File: src/rtl/imem_boot_ctrl.sv
// Instruction memory boot controller: loads little-endian words from a byte
// stream while the core is held in reset, then maps fetch onto the memory.
module imem_boot_ctrl #(
    parameter int          ADDR_W    = 12,
    parameter logic [31:0] NOP_INSTR = 32'h00000013
) (
    input  logic              clk,
    input  logic              rst,
    input  logic              load_start,
    input  logic              byte_valid,
    input  logic [7:0]        byte_data,
    output logic              byte_ready,
    output logic              core_rst,
    output logic              mem_we,
    output logic [ADDR_W-1:0] mem_waddr,
    output logic [31:0]       mem_wdata,
    input  logic [31:0]       PC_F,
    output logic [ADDR_W-1:0] mem_raddr,
    input  logic [31:0]       mem_rdata,
    output logic [31:0]       Instr_F,
    output logic              fetch_fault,
    output logic              load_err,
    output logic              busy
);

    typedef enum logic [2:0] {
        HALT,
        HDR0,
        HDR1,
        DATA,
        RUN
    } state_t;

    localparam logic [16:0] MAX_WORDS = 17'd1 << ADDR_W;

    state_t            state;
    logic [7:0]        n_lo;
    logic [15:0]       n_words;
    logic [1:0]        byte_cnt;
    logic [ADDR_W:0]   word_cnt;
    logic [23:0]       word_buf;
    logic              accept;
    logic              last_word;
    logic [16:0]       hdr_cnt;

    assign busy       = (state == HDR0) || (state == HDR1) || (state == DATA);
    assign byte_ready = busy;
    assign accept     = byte_valid && byte_ready;
    assign hdr_cnt    = {1'b0, byte_data, n_lo};
    assign last_word  = 17'(word_cnt) == (17'(n_words) - 17'd1);

    assign mem_raddr   = PC_F[ADDR_W+1:2];
    assign fetch_fault = (state == RUN) &&
                         ((PC_F[1:0] != 2'b00) || (PC_F[31:ADDR_W+2] != '0));
    assign Instr_F     = ((state == RUN) && !fetch_fault) ? mem_rdata : NOP_INSTR;

    always_ff @(posedge clk) begin
        if (rst) begin
            state     <= HALT;
            core_rst  <= 1'b1;
            mem_we    <= 1'b0;
            mem_waddr <= '0;
            mem_wdata <= '0;
            load_err  <= 1'b0;
            byte_cnt  <= '0;
            word_cnt  <= '0;
            word_buf  <= '0;
            n_lo      <= '0;
            n_words   <= '0;
        end else begin
            mem_we <= 1'b0;
            unique case (state)
                HALT, RUN: begin
                    // core_rst drops one cycle after entering RUN so the
                    // final memory write lands before the core fetches
                    if (state == RUN) core_rst <= 1'b0;
                    if (load_start) begin
                        state    <= HDR0;
                        core_rst <= 1'b1;
                        load_err <= 1'b0;
                        byte_cnt <= '0;
                        word_cnt <= '0;
                    end
                end
                HDR0: begin
                    if (accept) begin
                        n_lo  <= byte_data;
                        state <= HDR1;
                    end
                end
                HDR1: begin
                    if (accept) begin
                        n_words <= {byte_data, n_lo};
                        if (hdr_cnt == 17'd0) begin
                            state <= RUN;
                        end else if (hdr_cnt > MAX_WORDS) begin
                            load_err <= 1'b1;
                            state    <= HALT;
                        end else begin
                            state <= DATA;
                        end
                    end
                end
                DATA: begin
                    if (accept) begin
                        byte_cnt <= byte_cnt + 2'd1;
                        unique case (byte_cnt)
                            2'd0: word_buf[7:0]   <= byte_data;
                            2'd1: word_buf[15:8]  <= byte_data;
                            2'd2: word_buf[23:16] <= byte_data;
                            default: begin
                                mem_we    <= 1'b1;
                                mem_waddr <= word_cnt[ADDR_W-1:0];
                                mem_wdata <= {byte_data, word_buf};
                                word_cnt  <= word_cnt + 1'b1;
                                if (last_word) state <= RUN;
                            end
                        endcase
                    end
                end
                default: state <= HALT;
            endcase
        end
    end

endmodule

File: config.mk
export PLATFORM = asap7
export DESIGN_NAME = imem_boot_ctrl
export DESIGN_NICKNAME = d
export VERILOG_FILES = /design/src/rtl/imem_boot_ctrl.sv
export SDC_FILE = /design/constraint.sdc
export NUM_CORES = 1
export LEC_CHECK = 0
export BUFFER_PORTS_ARGS = -buffer_cell BUFx4_ASAP7_75t_R
export CORE_ASPECT_RATIO = 0.9
export CORE_MARGIN = 0.5
export CORE_UTILIZATION = 40
export CORNER = WC
export DETAILED_ROUTE_END_ITERATION = 10
export PLACE_DENSITY = 0.66
export SLEW_MARGIN = 25
export SYNTH_ARGS = -nofsm -noshare
export SYNTH_HDL_FRONTEND = slang
export SYNTH_SLANG_ARGS = --single-unit
export TNS_END_PERCENT = 50
File: constraint.sdc
# times in ps, capacitances in fF
create_clock -name clk -period 650 [get_ports clk]
set_input_delay 97.5 -clock clk [delete_from_list [all_inputs] [get_ports clk]]
set_output_delay 97.5 -clock clk [all_outputs]
set_load 2 [all_outputs]
# Word-level counts from Yosys, hierarchy flattened

Index checks and enable logic that the tools add are counted.

Add/sub/neg operators: 3
Magnitude comparators: 1
Eq/ne operators: 15
Multiplexer cells: 25
Bitwise operators: 3
Reductions and logical operators: 29

Operators by type and width:

| kind                    | number |
|---|---|
| $mux W13                | 3 |
| $mux W32                | 1 |
| $pmux W13 S2            | 1 |
| $mux W3                 | 7 |
| $reduce_bool A18 Y1     | 1 |
| $eq A13 B17 Y1          | 1 |
| $logic_not A17 Y1       | 1 |
| $sub A16 B1 Y17 const B | 1 |
| $gt A16 B13 Y1 const B  | 1 |
| $reduce_and A3 Y1       | 5 |
| $ne A2 B2 Y1 const B    | 7 |
| $add A13 B1 Y13 const B | 1 |
| $pmux W3 S4             | 1 |
| $reduce_bool A2 Y1      | 4 |
| $mux W1                 | 7 |
| $eq A3 B2 Y1 const B    | 2 |
| $mux W2                 | 3 |
| $reduce_and A2 Y1       | 3 |
| $reduce_and A6 Y1       | 1 |
| $reduce_or A3 Y1        | 2 |
| $reduce_and A5 Y1       | 1 |
| $pmux W2 S2             | 1 |
| $reduce_and A4 Y1       | 1 |
| $eq A3 B1 Y1 const B    | 1 |
| other kinds (13)        | 19 |

Flip-flop bits (word level): 113
Bits of input ports: 76
Output and inout port bits: 94
Word-level logic and storage cells: 89

# Longest topological paths before layout

Gate-level depths: netlist of the first run.

Word-level depth: 6
Gate-level depth with buffers: 9
Depth with buffers taken out: 7

# Worst setup path after synthesis of the first run

OpenSTA, ideal clock, no wires.

Kind: input port to output port
Start point: input PC_F[1]
End point: output Instr_F[21]
Arrival time: 450.1 ps
Required time: 552.5 ps
Slack: 102.4 ps
Cell stages on the path: 7
Path buffers: 2
Cell sequence: OR4x1 > OR5x1 > OR3x1 > NOR3x1 > BUFx2 > BUFx2 > AND2x2

Longest elaborated chain between the ends: 6

Ends and longest elaborated chain:

| item                | line | source |
|---|---|---|
| start, declared     | 17   | `input logic [31:0] PC_F,` |
| $reduce_bool A2 Y1  | 54   | `((PC_F[1:0] != 2'b00) \|\| (PC_F[31:ADDR_W+2] != '0));` |
| $logic_or A1 B1 Y1  | 54   |  |
| $logic_and A1 B1 Y1 | 53   | `assign fetch_fault = (state == RUN) &&` |
| $logic_not A1 Y1    | 55   | `assign Instr_F = ((state == RUN) && !fetch_fault) ? mem_rdata : NOP_INSTR;` |
| $logic_and A1 B1 Y1 | 55   |  |
| $mux W32            | 55   |  |
| end, declared       | 20   | `output logic [31:0] Instr_F,` |

No other way between the ends.

# Final worst setup path of the first run

Start point: input PC_F[1]
End point: output Instr_F[28]

The elaborated chain is that of the path after synthesis.

==> impl_results.rst, run 1 <==
.. list-table::
   :header-rows: 1

   * - Metric
     - Value
   * - Crit Reg-Reg Endpoint
     - state[2]
   * - Total placed instance area
     - 93.24 µm²
   * - Area Overhead vs Synth
     - 17.08%
   * - H-tree Lvls
     - 4
   * - Final Critical Period
     - 603.8 ps
   * - CP Data Required Time
     - 553 ps
   * - Detailed-route wire length per cell
     - 1.922 µm
   * - Area of the die
     - 243.1 µm²
   * - Cell at the root of the clock tree
     - BUFx4_ASAP7_75t_R
   * - Post-Route Utilization
     - 47.22%
   * - Routability congestion estimate from global placement
     - 0.5922
   * - Number of nets with antenna violations after routing
     - 0
   * - Final worst-path cycle share
     - 92.89%
   * - CTS Sinks
     - 113
   * - Worst slew pin tran
     - 218.1 ps
   * - Count of state elements after synthesis
     - 113
   * - CP Class
     - primary input to output pin
   * - Maximum vdd ir drop
     - 1.693 mV
   * - Most used flip-flop cell after synthesis
     - DFFHQNx1_ASAP7_75t_R
   * - Net count of the finished layout
     - 798
   * - FP Rows
     - 51
   * - Number of instances on the worst hold path
     - 2
   * - Worst-case clock buffer depth
     - 2
   * - # IOs
     - 170
   * - GRT Residual Overflow
     - 0
   * - Status
     - completed
   * - Yosys warning total
     - 1
   * - PwrDens
     - 4730 mW/mm²
   * - Path type of the worst min-delay path
     - primary input to flip-flop
   * - Launch instance of the worst register-to-register path
     - n_words[2]
   * - Critical path peak fanout
     - 29
   * - Worst hold start
     - rst
   * - Type of origin of the critical path
     - primary input
   * - Proportion of synthesized flip-flops having asynchronous set or reset
     - 0%
   * - DR vias
     - 5638
   * - Estimated wirelength of the detail-placed design
     - 1.194 mm
   * - Static leakage
     - 1603 nW
   * - Path depth of the worst reg2reg path
     - 7
   * - Clock tree from TritonCTS
     - built
   * - Maximum Capacitance Violations
     - 0
   * - Core footprint
     - 211.2 µm²
   * - Number of diodes added for antenna fixing
     - 0
   * - Aggregate global-route resource usage
     - 8.068%
   * - Number of global-route vias before repair
     - 5131
   * - Clock buffers created by TritonCTS
     - 17
   * - Pin count of the biggest net entering global routing
     - 43
   * - Hold Path Sink
     - byte_cnt[1]
   * - Post-detailed-route DRC marker count
     - 0
   * - Number of buffers inserted by hold repair at cts
     - 0
   * - Max-slew violation count
     - 0
   * - Design Area, Final
     - 99.73 µm²
   * - Number of filler cells placed in the layout
     - 1000
   * - Setup TNS
     - 0 ps
   * - Headroom to the max-slew limit
     - 31.83%
   * - Share of cells above drive strength 1
     - 49.12%
   * - Syn nets
     - 772
   * - Port buffer count
     - 145
   * - Total standard cell area after synthesis
     - 85.18 µm²
   * - Worst-case register-to-register setup slack
     - 94 ps
   * - Top achievable clock speed
     - 1.656 GHz
   * - Per-instance average area after synthesis
     - 0.1224 µm²
   * - Count of final setup violators
     - 0
   * - Final Skew
     - 7.450 ps
   * - Routed wire length
     - 1.609 mm
   * - RSZ-0062 raised after global routing
     - false
   * - Horizontal extent of the die
     - 16.38 µm
   * - Post-layout power
     - 0.4717 mW
   * - Clock-pin slew on the worst setup and hold paths
     - 22 ps
   * - Number of standard cells after synthesis
     - 696
   * - Kind of capture point of the worst setup path
     - output pin
   * - Number of distinct library cells after synthesis
     - 33
   * - Starting DRC count in detailed routing
     - 154
   * - Sequential cell area fraction in the yosys report
     - 38.69%
   * - Average via count per standard cell
     - 6.736
   * - Global-route wire length before repair
     - 2.521 mm
   * - Worst-skew pair later-pin latency
     - 121 ps
   * - Crit path arrival time
     - 506 ps
   * - Initial core utilization
     - 40.33%
   * - Final hold viol count
     - 0
   * - Floorplan die height
     - 14.84 µm
   * - Detailed Routing Iterations Pass 1
     - 3
-- layout by cell type (no fill, tap or decap), types with 4 or more instances in the layout --
cell type and n:
XOR2x2_ASAP7_75t_R 10, BUFx4_ASAP7_75t_R 146, OA211x2_ASAP7_75t_R 94, AND3x1_ASAP7_75t_R 15, BUFx10_ASAP7_75t_R 19, AND4x1_ASAP7_75t_R 10
NAND2x1_ASAP7_75t_R 96, OR2x2_ASAP7_75t_R 6, AND2x2_ASAP7_75t_R 42, XNOR2x2_ASAP7_75t_R 13, AO21x1_ASAP7_75t_R 4, INVx1_ASAP7_75t_R 67
OR3x1_ASAP7_75t_R 26, OA21x2_ASAP7_75t_R 6, INVx3_ASAP7_75t_R 4, OR5x1_ASAP7_75t_R 7, OR4x1_ASAP7_75t_R 13, BUFx24_ASAP7_75t_R 4
DFFHQNx1_ASAP7_75t_R 113, BUFx2_ASAP7_75t_R 5, NOR2x1_ASAP7_75t_R 6
-- how the worst max path moves through the flow --
stage              from           to  slack [ps]
6_report        PC_F[1]  Instr_F[28]          46
5_1_grt        state[1]  Instr_F[21]          27
4_1_cts        state[1]  Instr_F[21]          20
3_5_place_dp    PC_F[1]  Instr_F[21]          47
3_3_place_gp    PC_F[1]  Instr_F[14]          55
2_1_floorplan   PC_F[1]  Instr_F[21]         102
-- final cells by class --
| cell class | instances | area, µm² | area share [%] |
|---|---|---|---|
| multi-input cells | 368 | 38.53 | 38.64 |
| flip-flops and latches | 113 | 32.95 | 33.04 |
| repair buffers | 153 | 15.78 | 15.82 |
| clock buffers | 26 | 5.876 | 5.892 |
| inverters | 69 | 3.062 | 3.070 |
| well taps | 102 | 2.974 | 2.982 |
| clock inverters | 6 | 0.5540 | 0.5556 |
-- per-layer routing --
| layer | vias to the layer above | wire [µm] | GRT usage (%) |
|---|---|---|---|
| M3 | 313 | 725 | 15.00 |
| M6 | 0 | 0 | 0.02723 |
| M5 | 2 | 49 | 2.742 |
| M2 | 2978 | 653 | 18.70 |
| M4 | 72 | 180 | 3.199 |
| M7 | - | 0 | 0 |
| M1 | 2273 | - | - |
-- where the power goes --
group          internal, mW  total [mW]  switching, mW  leakage, nW
logic                0.0375      0.0687         0.0299         1180
clock network         0.154       0.226         0.0713          133
registers             0.171       0.177        0.00595          286
total                 0.363       0.472          0.107         1600
-- timing repair --
item | 4_1_cts | 5_1_grt
gates resized for setup | 0 | 1
setup buffers | 0 | 0
setup endpoints to repair | 0 | 29
-- flip-flops by register name, summed over array words and instances, names as in the netlist --
name	count
mem_wdata	32
word_buf	24
n_words	16
word_cnt	13
mem_waddr	12
n_lo	8
state	3
byte_cnt	2
core_rst	1
load_err	1
mem_we	1
-- critical path: stages --
cell	delay, ps
BUFx4_ASAP7_75t_R	34
OR4x1_ASAP7_75t_R	58
OR5x1_ASAP7_75t_R	74
OR3x1_ASAP7_75t_R	67
NOR3x1_ASAP7_75t_R	25
BUFx3_ASAP7_75t_R	64
AND2x2_ASAP7_75t_R	47
BUFx4_ASAP7_75t_R	36
-- cell families (layout without fill, tap and decap cells) --
logic type                count (synthesis)  after routing  share of synthesized area, %
and+or+nand+nor                         227            227                         24.46
buffers and inverters                   215            254                         16.14
AOI/OAI and AO/OA                       117            117                         16.18
DFF                                     113            113                         38.69
xor gates and xnor gates                 24             24                         4.536
-- cells in the mapped netlist, types with 2 or more instances --
cell	n	area share, %
AOI21x1_ASAP7_75t_R	3	0.41
INVx1_ASAP7_75t_R	68	3.5
OR2x2_ASAP7_75t_R	6	0.62
AND4x1_ASAP7_75t_R	10	1.2
OR3x1_ASAP7_75t_R	26	2.7
AOI221x1_ASAP7_75t_R	2	0.48
AND2x2_ASAP7_75t_R	42	4.3
OAI22x1_ASAP7_75t_R	2	0.34
NAND2x1_ASAP7_75t_R	97	10
NOR2x1_ASAP7_75t_R	6	0.62
AND3x1_ASAP7_75t_R	15	1.5
XOR2x2_ASAP7_75t_R	10	1.9
DFFHQNx1_ASAP7_75t_R	113	39
OR5x1_ASAP7_75t_R	7	0.96
XNOR2x2_ASAP7_75t_R	13	2.4
BUFx2_ASAP7_75t_R	145	12
OR4x1_ASAP7_75t_R	13	1.6
OA211x2_ASAP7_75t_R	94	13
OAI21x1_ASAP7_75t_R	2	0.27
AO21x1_ASAP7_75t_R	4	0.41
OA21x2_ASAP7_75t_R	6	0.72
-- stage by stage --
step | hold slack (ps) | worst slack (ps) | cells
finish | 16.24 | 46.19 | 837
global route | 10.38 | 26.66 | 837
CTS | 12.66 | 19.52 | 837
detailed placement | 112.8 | 46.72 | 805
global placement | 108.6 | 55.47 | 803
floorplan | 104.8 | 102.4 | 696
Note: power is estimated with default switching activity, not from simulation.
==> run 2: changes to the inputs <==
--- a/config.mk
+++ b/config.mk
@@ -5,13 +5,14 @@
 export SDC_FILE = /design/constraint.sdc
 export NUM_CORES = 1
 export LEC_CHECK = 0
+export ABC_AREA = 1
 export BUFFER_PORTS_ARGS = -buffer_cell BUFx4_ASAP7_75t_R
 export CORE_ASPECT_RATIO = 0.9
 export CORE_MARGIN = 0.5
 export CORE_UTILIZATION = 40
 export CORNER = WC
 export DETAILED_ROUTE_END_ITERATION = 10
-export PLACE_DENSITY = 0.66
+export PLACE_DENSITY = 0.65
 export SLEW_MARGIN = 25
 export SYNTH_ARGS = -nofsm -noshare
 export SYNTH_HDL_FRONTEND = slang
==> run 2 against run 1 <==
  * Clock skew rose by 3.6 ps
  * Non-clock buffer count fell by 3
  * Hold slack improved by 14 ps
  * Sequential cell count did not move
  * Global-route usage rose by 0.25 points
  * Setup slack got worse by 10 ps
  * Area after synthesis rose by 12%
  * Core utilization barely moved
  * Critical path depth fell by 2
  * Largest cell class unchanged
==> impl_results.rst, run 2 <==
.. list-table::
   :header-rows: 1

   * - Metric
     - Value
   * - Worst-case register-to-register setup slack
     - 128 ps (+34 ps)
   * - Final Non-Filler Cells
     - 997 (+19%)
   * - Largest register FFs
     - 32 (unchanged)
   * - Status
     - completed
   * - Slowest stage cell, crit path
     - DFFHQNx1_ASAP7_75t_R
   * - Cell Count Post-Placement
     - 964 (+20%)
   * - Sequential cell area fraction in the yosys report
     - 34.59% (-4.1 points)
   * - M4 Routed Length
     - 175 µm (-2.8%)
   * - Clock buffers created by TritonCTS
     - 17 (unchanged)
   * - Crit Reg-Reg Endpoint
     - state[0]
   * - Number of standard cells after synthesis
     - 810 (+16%)
   * - Net count of the finished layout
     - 952 (+19%)
   * - Number of global-route vias before repair
     - 5797 (+13%)
   * - Per-instance average area after synthesis
     - 0.1176 µm² (-3.9%)
   * - Total standard cell area after synthesis
     - 95.27 µm² (+12%)
   * - Number of instances on the worst hold path
     - 2 (unchanged)
   * - Crit-path cells
     - INVx1, AND3x1, AND3x4, BUFx3, AND2x2, BUFx4
   * - DR vias
     - 6328 (+12%)
   * - Area Overhead vs Synth
     - 17.00% (about the same)
   * - Average via count per standard cell
     - 6.347 (-5.8%)
   * - Final worst-path cycle share
     - 94.51% (+1.6 points)
   * - Portion of total power attributed to combinational logic
     - 21.0% (+6.4 points)
   * - Detailed Routing Iterations Pass 1
     - 4 (+1)
   * - Area of the die
     - 270.1 µm² (+11%)
   * - Setup Fix Bufs, Post-CTS
     - 0 (unchanged)
   * - Setup TNS
     - 0 ps (unchanged)
   * - # IOs
     - 170 (unchanged)
   * - FP Rows
     - 54 (+5.9%)
   * - Type of origin of the critical path
     - flip-flop
   * - Switching component of the power
     - 0.1276 mW (+19%)
   * - Library cell with the highest instance count after synthesis
     - INVx1_ASAP7_75t_R
   * - Headroom to the max-slew limit
     - 30.51% (-1.3 points)
   * - Maximum Capacitance Violations
     - 0 (unchanged)
   * - Wire length on M3
     - 773 µm (+6.6%)
   * - Worst hold start
     - byte_data[6]
   * - RSZ-0062 raised after global routing
     - false
   * - H-tree Lvls
     - 4 (unchanged)
   * - Horizontal extent of the die
     - 17.27 µm (+5.4%)
   * - Starting DRC count in detailed routing
     - 112 (-27%)
   * - Share of power burned in registers
     - 36.9% (-0.7 points)
   * - Share of total power in the clock network
     - 42.1% (-5.8 points)
   * - Static leakage
     - 1752 nW (+9.3%)
   * - Worst-case clock buffer depth
     - 2 (unchanged)
   * - Floorplan die height
     - 15.64 µm (+5.4%)
   * - Clock tree from TritonCTS
     - built
   * - Biggest area contributors in the synthesized netlist
     - DFFHQNx1_ASAP7_75t_R, OA21x2_ASAP7_75t_R, NAND2x1_ASAP7_75t_R
   * - Path depth of the worst reg2reg path
     - 11 (+4)
   * - CTS Sinks
     - 113 (unchanged)
   * - Pin count of the biggest net entering global routing
     - 61 (+42%)
   * - Hold Path Sink
     - mem_wdata[30]
   * - Top achievable clock speed
     - 1.628 GHz (-1.7%)
   * - Register with the most flip-flops
     - mem_wdata
   * - Clock-pin slew on the worst setup and hold paths
     - 22 ps (about the same)
   * - Worst slew pin tran
     - 222.4 ps (+4.226 ps)
   * - GRT Residual Overflow
     - 0 (unchanged)
   * - Syn nets
     - 886 (+15%)
   * - Number of distinct library cells after synthesis
     - 35 (+6.1%)
   * - Count of state elements after synthesis
     - 113 (unchanged)
   * - Switch share
     - 26.67% (+3.9 points)
   * - CP Class
     - flip-flop to output pin
   * - Initial core utilization
     - 40.33% (about the same)
   * - Library cell with the largest summed area after synthesis
     - DFFHQNx1_ASAP7_75t_R
   * - Final hold viol count
     - 0 (unchanged)
   * - Number of diodes added for antenna fixing
     - 0 (unchanged)
   * - Most frequent standard cell in the layout excluding fill and tap cells
     - BUFx4_ASAP7_75t_R
   * - Number of nets with antenna violations after routing
     - 0 (unchanged)
   * - Largest incremental delay on the critical path
     - 103 ps (+29 ps)
   * - PwrDens
     - 4293 mW/mm² (-9.2%)
   * - Routed M2 length
     - 825 µm (+26%)
   * - Number of filler cells placed in the layout
     - 1218 (+22%)
   * - Maximum vdd ir drop
     - 1.708 mV (+0.90%)
   * - Most frequent cells in the layout
     - BUFx4_ASAP7_75t_R, INVx1_ASAP7_75t_R, DFFHQNx1_ASAP7_75t_R, OA21x2_ASAP7_75t_R, NAND2x1_ASAP7_75t_R
   * - Port buffer count
     - 145 (unchanged)
   * - Multi-input gate area in the final layout
     - 48.10 µm² (+25%)
   * - Launch instance of the worst register-to-register path
     - n_words[0]
   * - Post-detailed-route DRC marker count
     - 0 (unchanged)
   * - Cell at the root of the clock tree
     - BUFx4_ASAP7_75t_R
   * - Aggregate global-route resource usage
     - 8.322% (+0.25 points)
   * - Max-slew violation count
     - 0 (unchanged)
   * - Global-route wire length before repair
     - 2.898 mm (+15%)
   * - Crit path arrival time
     - 517 ps (+10 ps)
   * - Yosys warning total
     - 1 (unchanged)
   * - Critical path peak fanout
     - 16 (-45%)
   * - Internal Pwr Total
     - 0.3492 mW (-3.8%)
   * - Final Critical Period
     - 614.3 ps (+10.47 ps)
   * - Kind of capture point of the worst setup path
     - output pin
   * - Flip-flop and latch area
     - 32.95 µm² (unchanged)
   * - Largest registers
     - mem_wdata (32), word_buf (24), n_words (16)
   * - Count of final setup violators
     - 0 (unchanged)
   * - Most used flip-flop cell after synthesis
     - DFFHQNx1_ASAP7_75t_R
   * - Buffering stage count on the worst path with inverters included
     - 3 (unchanged)
   * - Final Skew
     - 11.08 ps (+3.629 ps)
   * - Estimated wirelength of the detail-placed design
     - 1.349 mm (+13%)
   * - Path type of the worst min-delay path
     - primary input to flip-flop
   * - Detailed-route wire length per cell
     - 1.817 µm (-5.5%)
   * - Routed wire length
     - 1.812 mm (+13%)
   * - CP Data Required Time
     - 553 ps (about the same)
   * - Proportion of synthesized flip-flops having asynchronous set or reset
     - 0% (unchanged)
   * - Most instantiated cells after synthesis
     - INVx1_ASAP7_75t_R, DFFHQNx1_ASAP7_75t_R, OA21x2_ASAP7_75t_R, NAND2x1_ASAP7_75t_R, BUFx2_ASAP7_75t_R
   * - Family with the most delay on the worst path
     - simple AND/OR/NAND/NOR gates
   * - Area share of the leading cell type in the synthesized netlist
     - 34.59% (-4.1 points)
   * - Core footprint
     - 236.2 µm² (+12%)
   * - Share of cells above drive strength 1
     - 46.34% (-2.8 points)
   * - Worst-skew pair later-pin latency
     - 125 ps (+3 ps)
   * - Routability congestion estimate from global placement
     - 0.5556 (-6.2%)
==> run 2: changes by cell type after synthesis, moves of 12 or more <==
cell	delta
INVx1_ASAP7_75t_R	+72
AOI21x1_ASAP7_75t_R	+19
OAI21x1_ASAP7_75t_R	+12
OA211x2_ASAP7_75t_R	-43
NOR2x1_ASAP7_75t_R	+32
BUFx2_ASAP7_75t_R	-54
OR3x1_ASAP7_75t_R	-24
OA21x2_ASAP7_75t_R	+88
NAND3x1_ASAP7_75t_R	+12
==> run 2: through the flow <==
step / hold slack [ps] / power, mW / setup WS (ps) / utilization, % / instance area (µm²)
2_1_floorplan: 75.56 / 0.2697 / 183.0 / - / 95.27
3_3_place_gp: 79.38 / 0.2825 / 59.41 / 44.70 / 105.6
3_5_place_dp: 79.26 / 0.2826 / 57.13 / 44.71 / 105.6
6_report: 29.81 / 0.4785 / 35.71 / 47.19 / 111.5
5_1_grt: 21.18 / 0.4929 / 10.97 / 47.19 / 111.5
4_1_cts: 6.449 / 0.4811 / 9.976 / 47.12 / 111.3
==> run 2: worst reg2reg max path: stages (launching register included) <==
cell and delay [ps]:
DFFHQNx1_ASAP7_75t_R 131, NAND2x2_ASAP7_75t_R 55, NOR2x2_ASAP7_75t_R 44, NAND2x2_ASAP7_75t_R 43, XOR2x1_ASAP7_75t_R 48, AOI21x1_ASAP7_75t_R 27
INVx2_ASAP7_75t_R 18, NOR2x1_ASAP7_75t_R 20, NAND3x1_ASAP7_75t_R 23, OAI21x1_ASAP7_75t_R 27, NAND2x1_ASAP7_75t_R 29, OA21x2_ASAP7_75t_R 40
==> run 2: worst max path at each step <==
stage | startpoint | cells past startpoint | end | slack [ps]
after CTS | state[2] | 6 | Instr_F[16] | 10
after detailed placement | PC_F[19] | 7 | Instr_F[16] | 57
after global routing | state[2] | 6 | Instr_F[16] | 11
after floorplan | n_words[2] | 11 | state[0] | 183
after global placement | PC_F[19] | 7 | Instr_F[30] | 59
final | state[2] | 6 | Instr_F[16] | 36
==> run 2: cell type report <==
class	instances	share of cell area (%)
multi-input combinational	451	43.15
inverter	143	5.716
tap	108	2.825
clock buffer	27	4.722
sequential	113	29.56
clock inverter	5	0.3532
timing repair buffer	150	13.67
==> run 2: power by group through the flow <==
stage	Clock [mW]	Combinational, mW	Sequential, mW
3_3_place_gp	0	0.101	0.182
4_1_cts	0.204	0.101	0.177
3_5_place_dp	0	0.101	0.182
5_1_grt	0.210	0.106	0.177
6_report	0.202	0.100	0.177
2_1_floorplan	0	0.0895	0.180
==> run 2: cell families after synthesis <==
| logic type | Yosys count | share of synthesized area (%) |
|---|---|---|
| XOR/XNOR | 19 | 3.214 |
| AO/OA/AOI/OAI | 193 | 22.04 |
| buffers and inverters | 246 | 15.04 |
| AND/OR/NAND/NOR | 239 | 25.11 |
| flip-flops | 113 | 34.59 |
==> run 2: per-layer routing <==
| layer | part of all wire (%) | up-vias | track usage (%) |
|---|---|---|---|
| M7 | 0 | - | 0 |
| M6 | 0 | 0 | 0.07134 |
| M5 | 2.0 | 8 | 2.072 |
| M4 | 9.7 | 61 | 3.172 |
| M3 | 43 | 284 | 14.66 |
| M2 | 46 | 3335 | 20.99 |
| M1 | - | 2640 | - |
==> run 2: what timing repair did <==
item / 4_1_cts / 5_1_grt
endpoints found under the hold margin: 0 / 1
setup endpoints to repair: 18 / 15
hold buffers: 0 / 1
gates resized for setup: 2 / 1
==> run 3: changes to the inputs <==
--- a/config.mk
+++ b/config.mk
@@ -12,7 +12,7 @@
 export CORE_UTILIZATION = 40
 export CORNER = WC
 export DETAILED_ROUTE_END_ITERATION = 10
-export PLACE_DENSITY = 0.65
+export PLACE_DENSITY = 0.68
 export SLEW_MARGIN = 25
 export SYNTH_ARGS = -nofsm -noshare
 export SYNTH_HDL_FRONTEND = slang
==> constraint.sdc (replaced) <==
# times in ps, capacitances in fF
create_clock -name clk -period 513 [get_ports clk]
set_input_delay 76.95 -clock clk [delete_from_list [all_inputs] [get_ports clk]]
set_output_delay 76.95 -clock clk [all_outputs]
set_load 2 [all_outputs]
==> run 3 against run 2 <==
  * Setup slack got worse by 30 ps
  * Core utilization is 1.6 points higher
  * Routed wire length grew 2.2%
  * Critical endpoint is now Instr_F[25]
  * Largest cell class unchanged
==> impl_results.rst, run 3 (synthesis results as in run 2) <==
.. list-table::
   :header-rows: 1

   * - Metric
     - Value
   * - Max-slew violation count
     - 0 (unchanged)
   * - RSZ-0062 raised after global routing
     - true
   * - Starting DRC count in detailed routing
     - 113 (+0.89%)
   * - H-tree Lvls
     - 4 (unchanged)
   * - Static leakage
     - 1903 nW (+8.6%)
   * - Top achievable clock speed
     - 1.971 GHz
   * - Number of diodes added for antenna fixing
     - 0 (unchanged)
   * - Core footprint
     - 236.2 µm² (unchanged)
   * - Estimated wirelength of the detail-placed design
     - 1.404 mm (+4.1%)
   * - # IOs
     - 170 (unchanged)
   * - Cell Count Post-Placement
     - 982 (+1.9%)
   * - Most frequent standard cell in the layout excluding fill and tap cells
     - INVx1_ASAP7_75t_R
   * - Routability congestion estimate from global placement
     - 0.5522 (-0.61%)
   * - Detailed-route wire length per cell
     - 1.815 µm (-0.15%)
   * - Global-route wire length before repair
     - 2.873 mm (-0.86%)
   * - Crit-path cells
     - INVx2, AND3x4, AND3x4, BUFx6f, AND2x2, BUFx4f
   * - Area of the die
     - 270.1 µm² (unchanged)
   * - Worst-case clock buffer depth
     - 2 (unchanged)
   * - Crit path arrival time
     - 430 ps (-86 ps)
   * - Pin count of the biggest net entering global routing
     - 60 (-1.6%)
   * - Largest register FFs
     - 32 (unchanged)
   * - Count of final setup violators
     - 0 (unchanged)
   * - Wire length on M3
     - 793 µm (+2.6%)
   * - Final Skew
     - 11.59 ps (+0.5097 ps)
   * - Post-detailed-route DRC marker count
     - 0 (unchanged)
   * - Worst-case hold slack
     - 9.986 ps (-19.83 ps)
   * - Maximum vdd ir drop
     - 2.151 mV (+26%)
   * - Path type of the worst min-delay path
     - primary input to flip-flop
   * - Cell repeated most along the worst path
     - AND3x4_ASAP7_75t_R
   * - FP Rows
     - 54 (unchanged)
   * - Worst-case register-to-register setup slack
     - 23 ps (-105 ps)
   * - CTS Sinks
     - 113 (unchanged)
   * - PwrDens
     - 5091 mW/mm² (+19%)
   * - Initial core utilization
     - 40.33% (unchanged)
   * - Final Critical Period
     - 507.3 ps
   * - Kind of capture point of the worst setup path
     - output pin
   * - Worst slew pin tran
     - 131.8 ps (-90.60 ps)
   * - DR vias
     - 6530 (+3.2%)
   * - Largest registers
     - mem_wdata (32), word_buf (24), n_words (16)
   * - Number of global-route vias before repair
     - 5814 (+0.29%)
   * - Multi-input gate area in the final layout
     - 48.92 µm² (+1.7%)
   * - Headroom to the max-slew limit
     - 58.82% (+28 points)
   * - Cell at the root of the clock tree
     - BUFx4_ASAP7_75t_R
   * - Status
     - completed
   * - Port buffer count
     - 145 (unchanged)
   * - Clock buffers created by TritonCTS
     - 17 (unchanged)
   * - Final Non-Filler Cells
     - 1020 (+2.3%)
   * - Flip-flop and latch area
     - 32.95 µm² (unchanged)
   * - Detailed Routing Iterations Pass 1
     - 4 (unchanged)
   * - Share of cells above drive strength 1
     - 48.03% (+1.7 points)
   * - Average via count per standard cell
     - 6.402 (+0.87%)
   * - Area Overhead vs Synth
     - 21.09%
   * - Routed wire length
     - 1.851 mm (+2.2%)
   * - M4 Routed Length
     - 162 µm (-7.4%)
   * - Critical path peak fanout
     - 7 (-9)
   * - Buffering stage count on the worst path with inverters included
     - 3 (unchanged)
   * - Horizontal extent of the die
     - 17.27 µm (unchanged)
   * - Final worst-path cycle share
     - 98.90%
   * - Number of nets with antenna violations after routing
     - 0 (unchanged)
   * - Register with the most flip-flops
     - mem_wdata
   * - Post-layout power
     - 0.5873 mW (+23%)
   * - Clock tree from TritonCTS
     - built
   * - Net count of the finished layout
     - 977 (+2.6%)
   * - Type of origin of the critical path
     - flip-flop
   * - Clock-pin slew on the worst setup and hold paths
     - 20 ps (-2 ps)
   * - Maximum Capacitance Violations
     - 0 (unchanged)
   * - Routed M2 length
     - 855 µm (+3.6%)
   * - Aggregate global-route resource usage
     - 8.259% (-0.063 points)
   * - CP Data Required Time
     - 436 ps (-116 ps)
   * - Worst-skew pair later-pin latency
     - 125 ps (about the same)
   * - Largest incremental delay on the critical path
     - 88 ps (-14 ps)
   * - GRT Residual Overflow
     - 0 (unchanged)
   * - Family with the most delay on the worst path
     - simple AND/OR/NAND/NOR gates
   * - Number of filler cells placed in the layout
     - 1151 (-5.5%)
   * - Slowest stage cell, crit path
     - DFFHQNx1_ASAP7_75t_R
   * - Final hold viol count
     - 0 (unchanged)
   * - Most frequent cells in the layout
     - INVx1_ASAP7_75t_R, BUFx4_ASAP7_75t_R, DFFHQNx1_ASAP7_75t_R, OA21x2_ASAP7_75t_R, NAND2x1_ASAP7_75t_R
   * - CP Class
     - flip-flop to output pin
   * - Floorplan die height
     - 15.64 µm (unchanged)
## run 3: cell count changes in the layout (fill, tap and decap cells not counted), moves of 3 or more
cell,delta
BUFx4_ASAP7_75t_R,-32
BUFx6f_ASAP7_75t_R,+27
BUFx2_ASAP7_75t_R,+17
BUFx4f_ASAP7_75t_R,+15
AND2x2_ASAP7_75t_R,-12
AND2x4_ASAP7_75t_R,+12
INVx3_ASAP7_75t_R,-3
## run 3: report_power, final
group / total [mW] / switching [mW] / internal (mW) / leakage [nW]
sequential: 0.222 / 0.00574 / 0.216 / 286
combinational: 0.133 / 0.0717 / 0.0602 / 1520
clock: 0.232 / 0.0796 / 0.152 / 100
## run 3: routing by layer
| layer | vias up | track usage (%) |
|---|---|---|
| M5 | 4 | 2.297 |
| M2 | 3490 | 21.51 |
| M4 | 58 | 2.869 |
| M7 | - | 0 |
| M6 | 0 | 0.04756 |
| M3 | 291 | 14.03 |
| M1 | 2687 | - |
## run 3: path summary, 6_finish.rpt
path                              startpoint            end  cells after the start
worst min register to register  mem_waddr[1]   mem_waddr[1]                      1
worst max-delay path                state[2]    Instr_F[25]                      6
worst max register to register    n_words[0]       state[0]                     11
worst min-delay path            byte_data[6]  mem_wdata[30]                      2
## run 3: final cells by class
class	instances	area share, %
Clock buffer	28	4.259
Clock inverter	2	0.1264
Inverter	143	5.561
Multi-Input combinational cell	451	42.40
Sequential cell	113	28.56
Tap cell	108	2.730
Timing Repair Buffer	175	16.35
## run 3: worst register-to-register path: stages, from the launching register on
cell	delay (ps)
DFFHQNx1_ASAP7_75t_R	115
NAND2x2_ASAP7_75t_R	47
NOR2x2_ASAP7_75t_R	40
NAND2x2_ASAP7_75t_R	42
XOR2x1_ASAP7_75t_R	47
AOI21x1_ASAP7_75t_R	26
INVx2_ASAP7_75t_R	18
NOR2x1_ASAP7_75t_R	20
NAND3x1_ASAP7_75t_R	22
OAI21x1_ASAP7_75t_R	25
NAND2x1_ASAP7_75t_R	27
OA21x2_ASAP7_75t_R	39
## run 3: through the flow
stage / instance area, µm² / setup slack (ps) / TNS [ps] / util, %
2_1_floorplan: 95.27 / 45.96 / 0 / -
3_3_place_gp: 107.1 / 24.89 / 0 / 45.35
3_5_place_dp: 107.1 / 20.35 / 0 / 45.35
4_1_cts: 112.7 / 0.4531 / 0 / 47.71
5_1_grt: 115.4 / -10.36 / -108.0 / 48.84
6_report: 115.4 / 5.665 / 0 / 48.84
## run 3: repair_timing
| action | in CTS | in global routing |
|---|---|---|
| setup buffers | 3 | 1 |
| gates resized for setup | 9 | 75 |
| pin swaps | 0 | 2 |
| hold buffers | 1 | 0 |
| setup endpoints to repair | 32 | 32 |
| gates cloned | 0 | 2 |
| endpoints found under the hold margin | 4 | 0 |
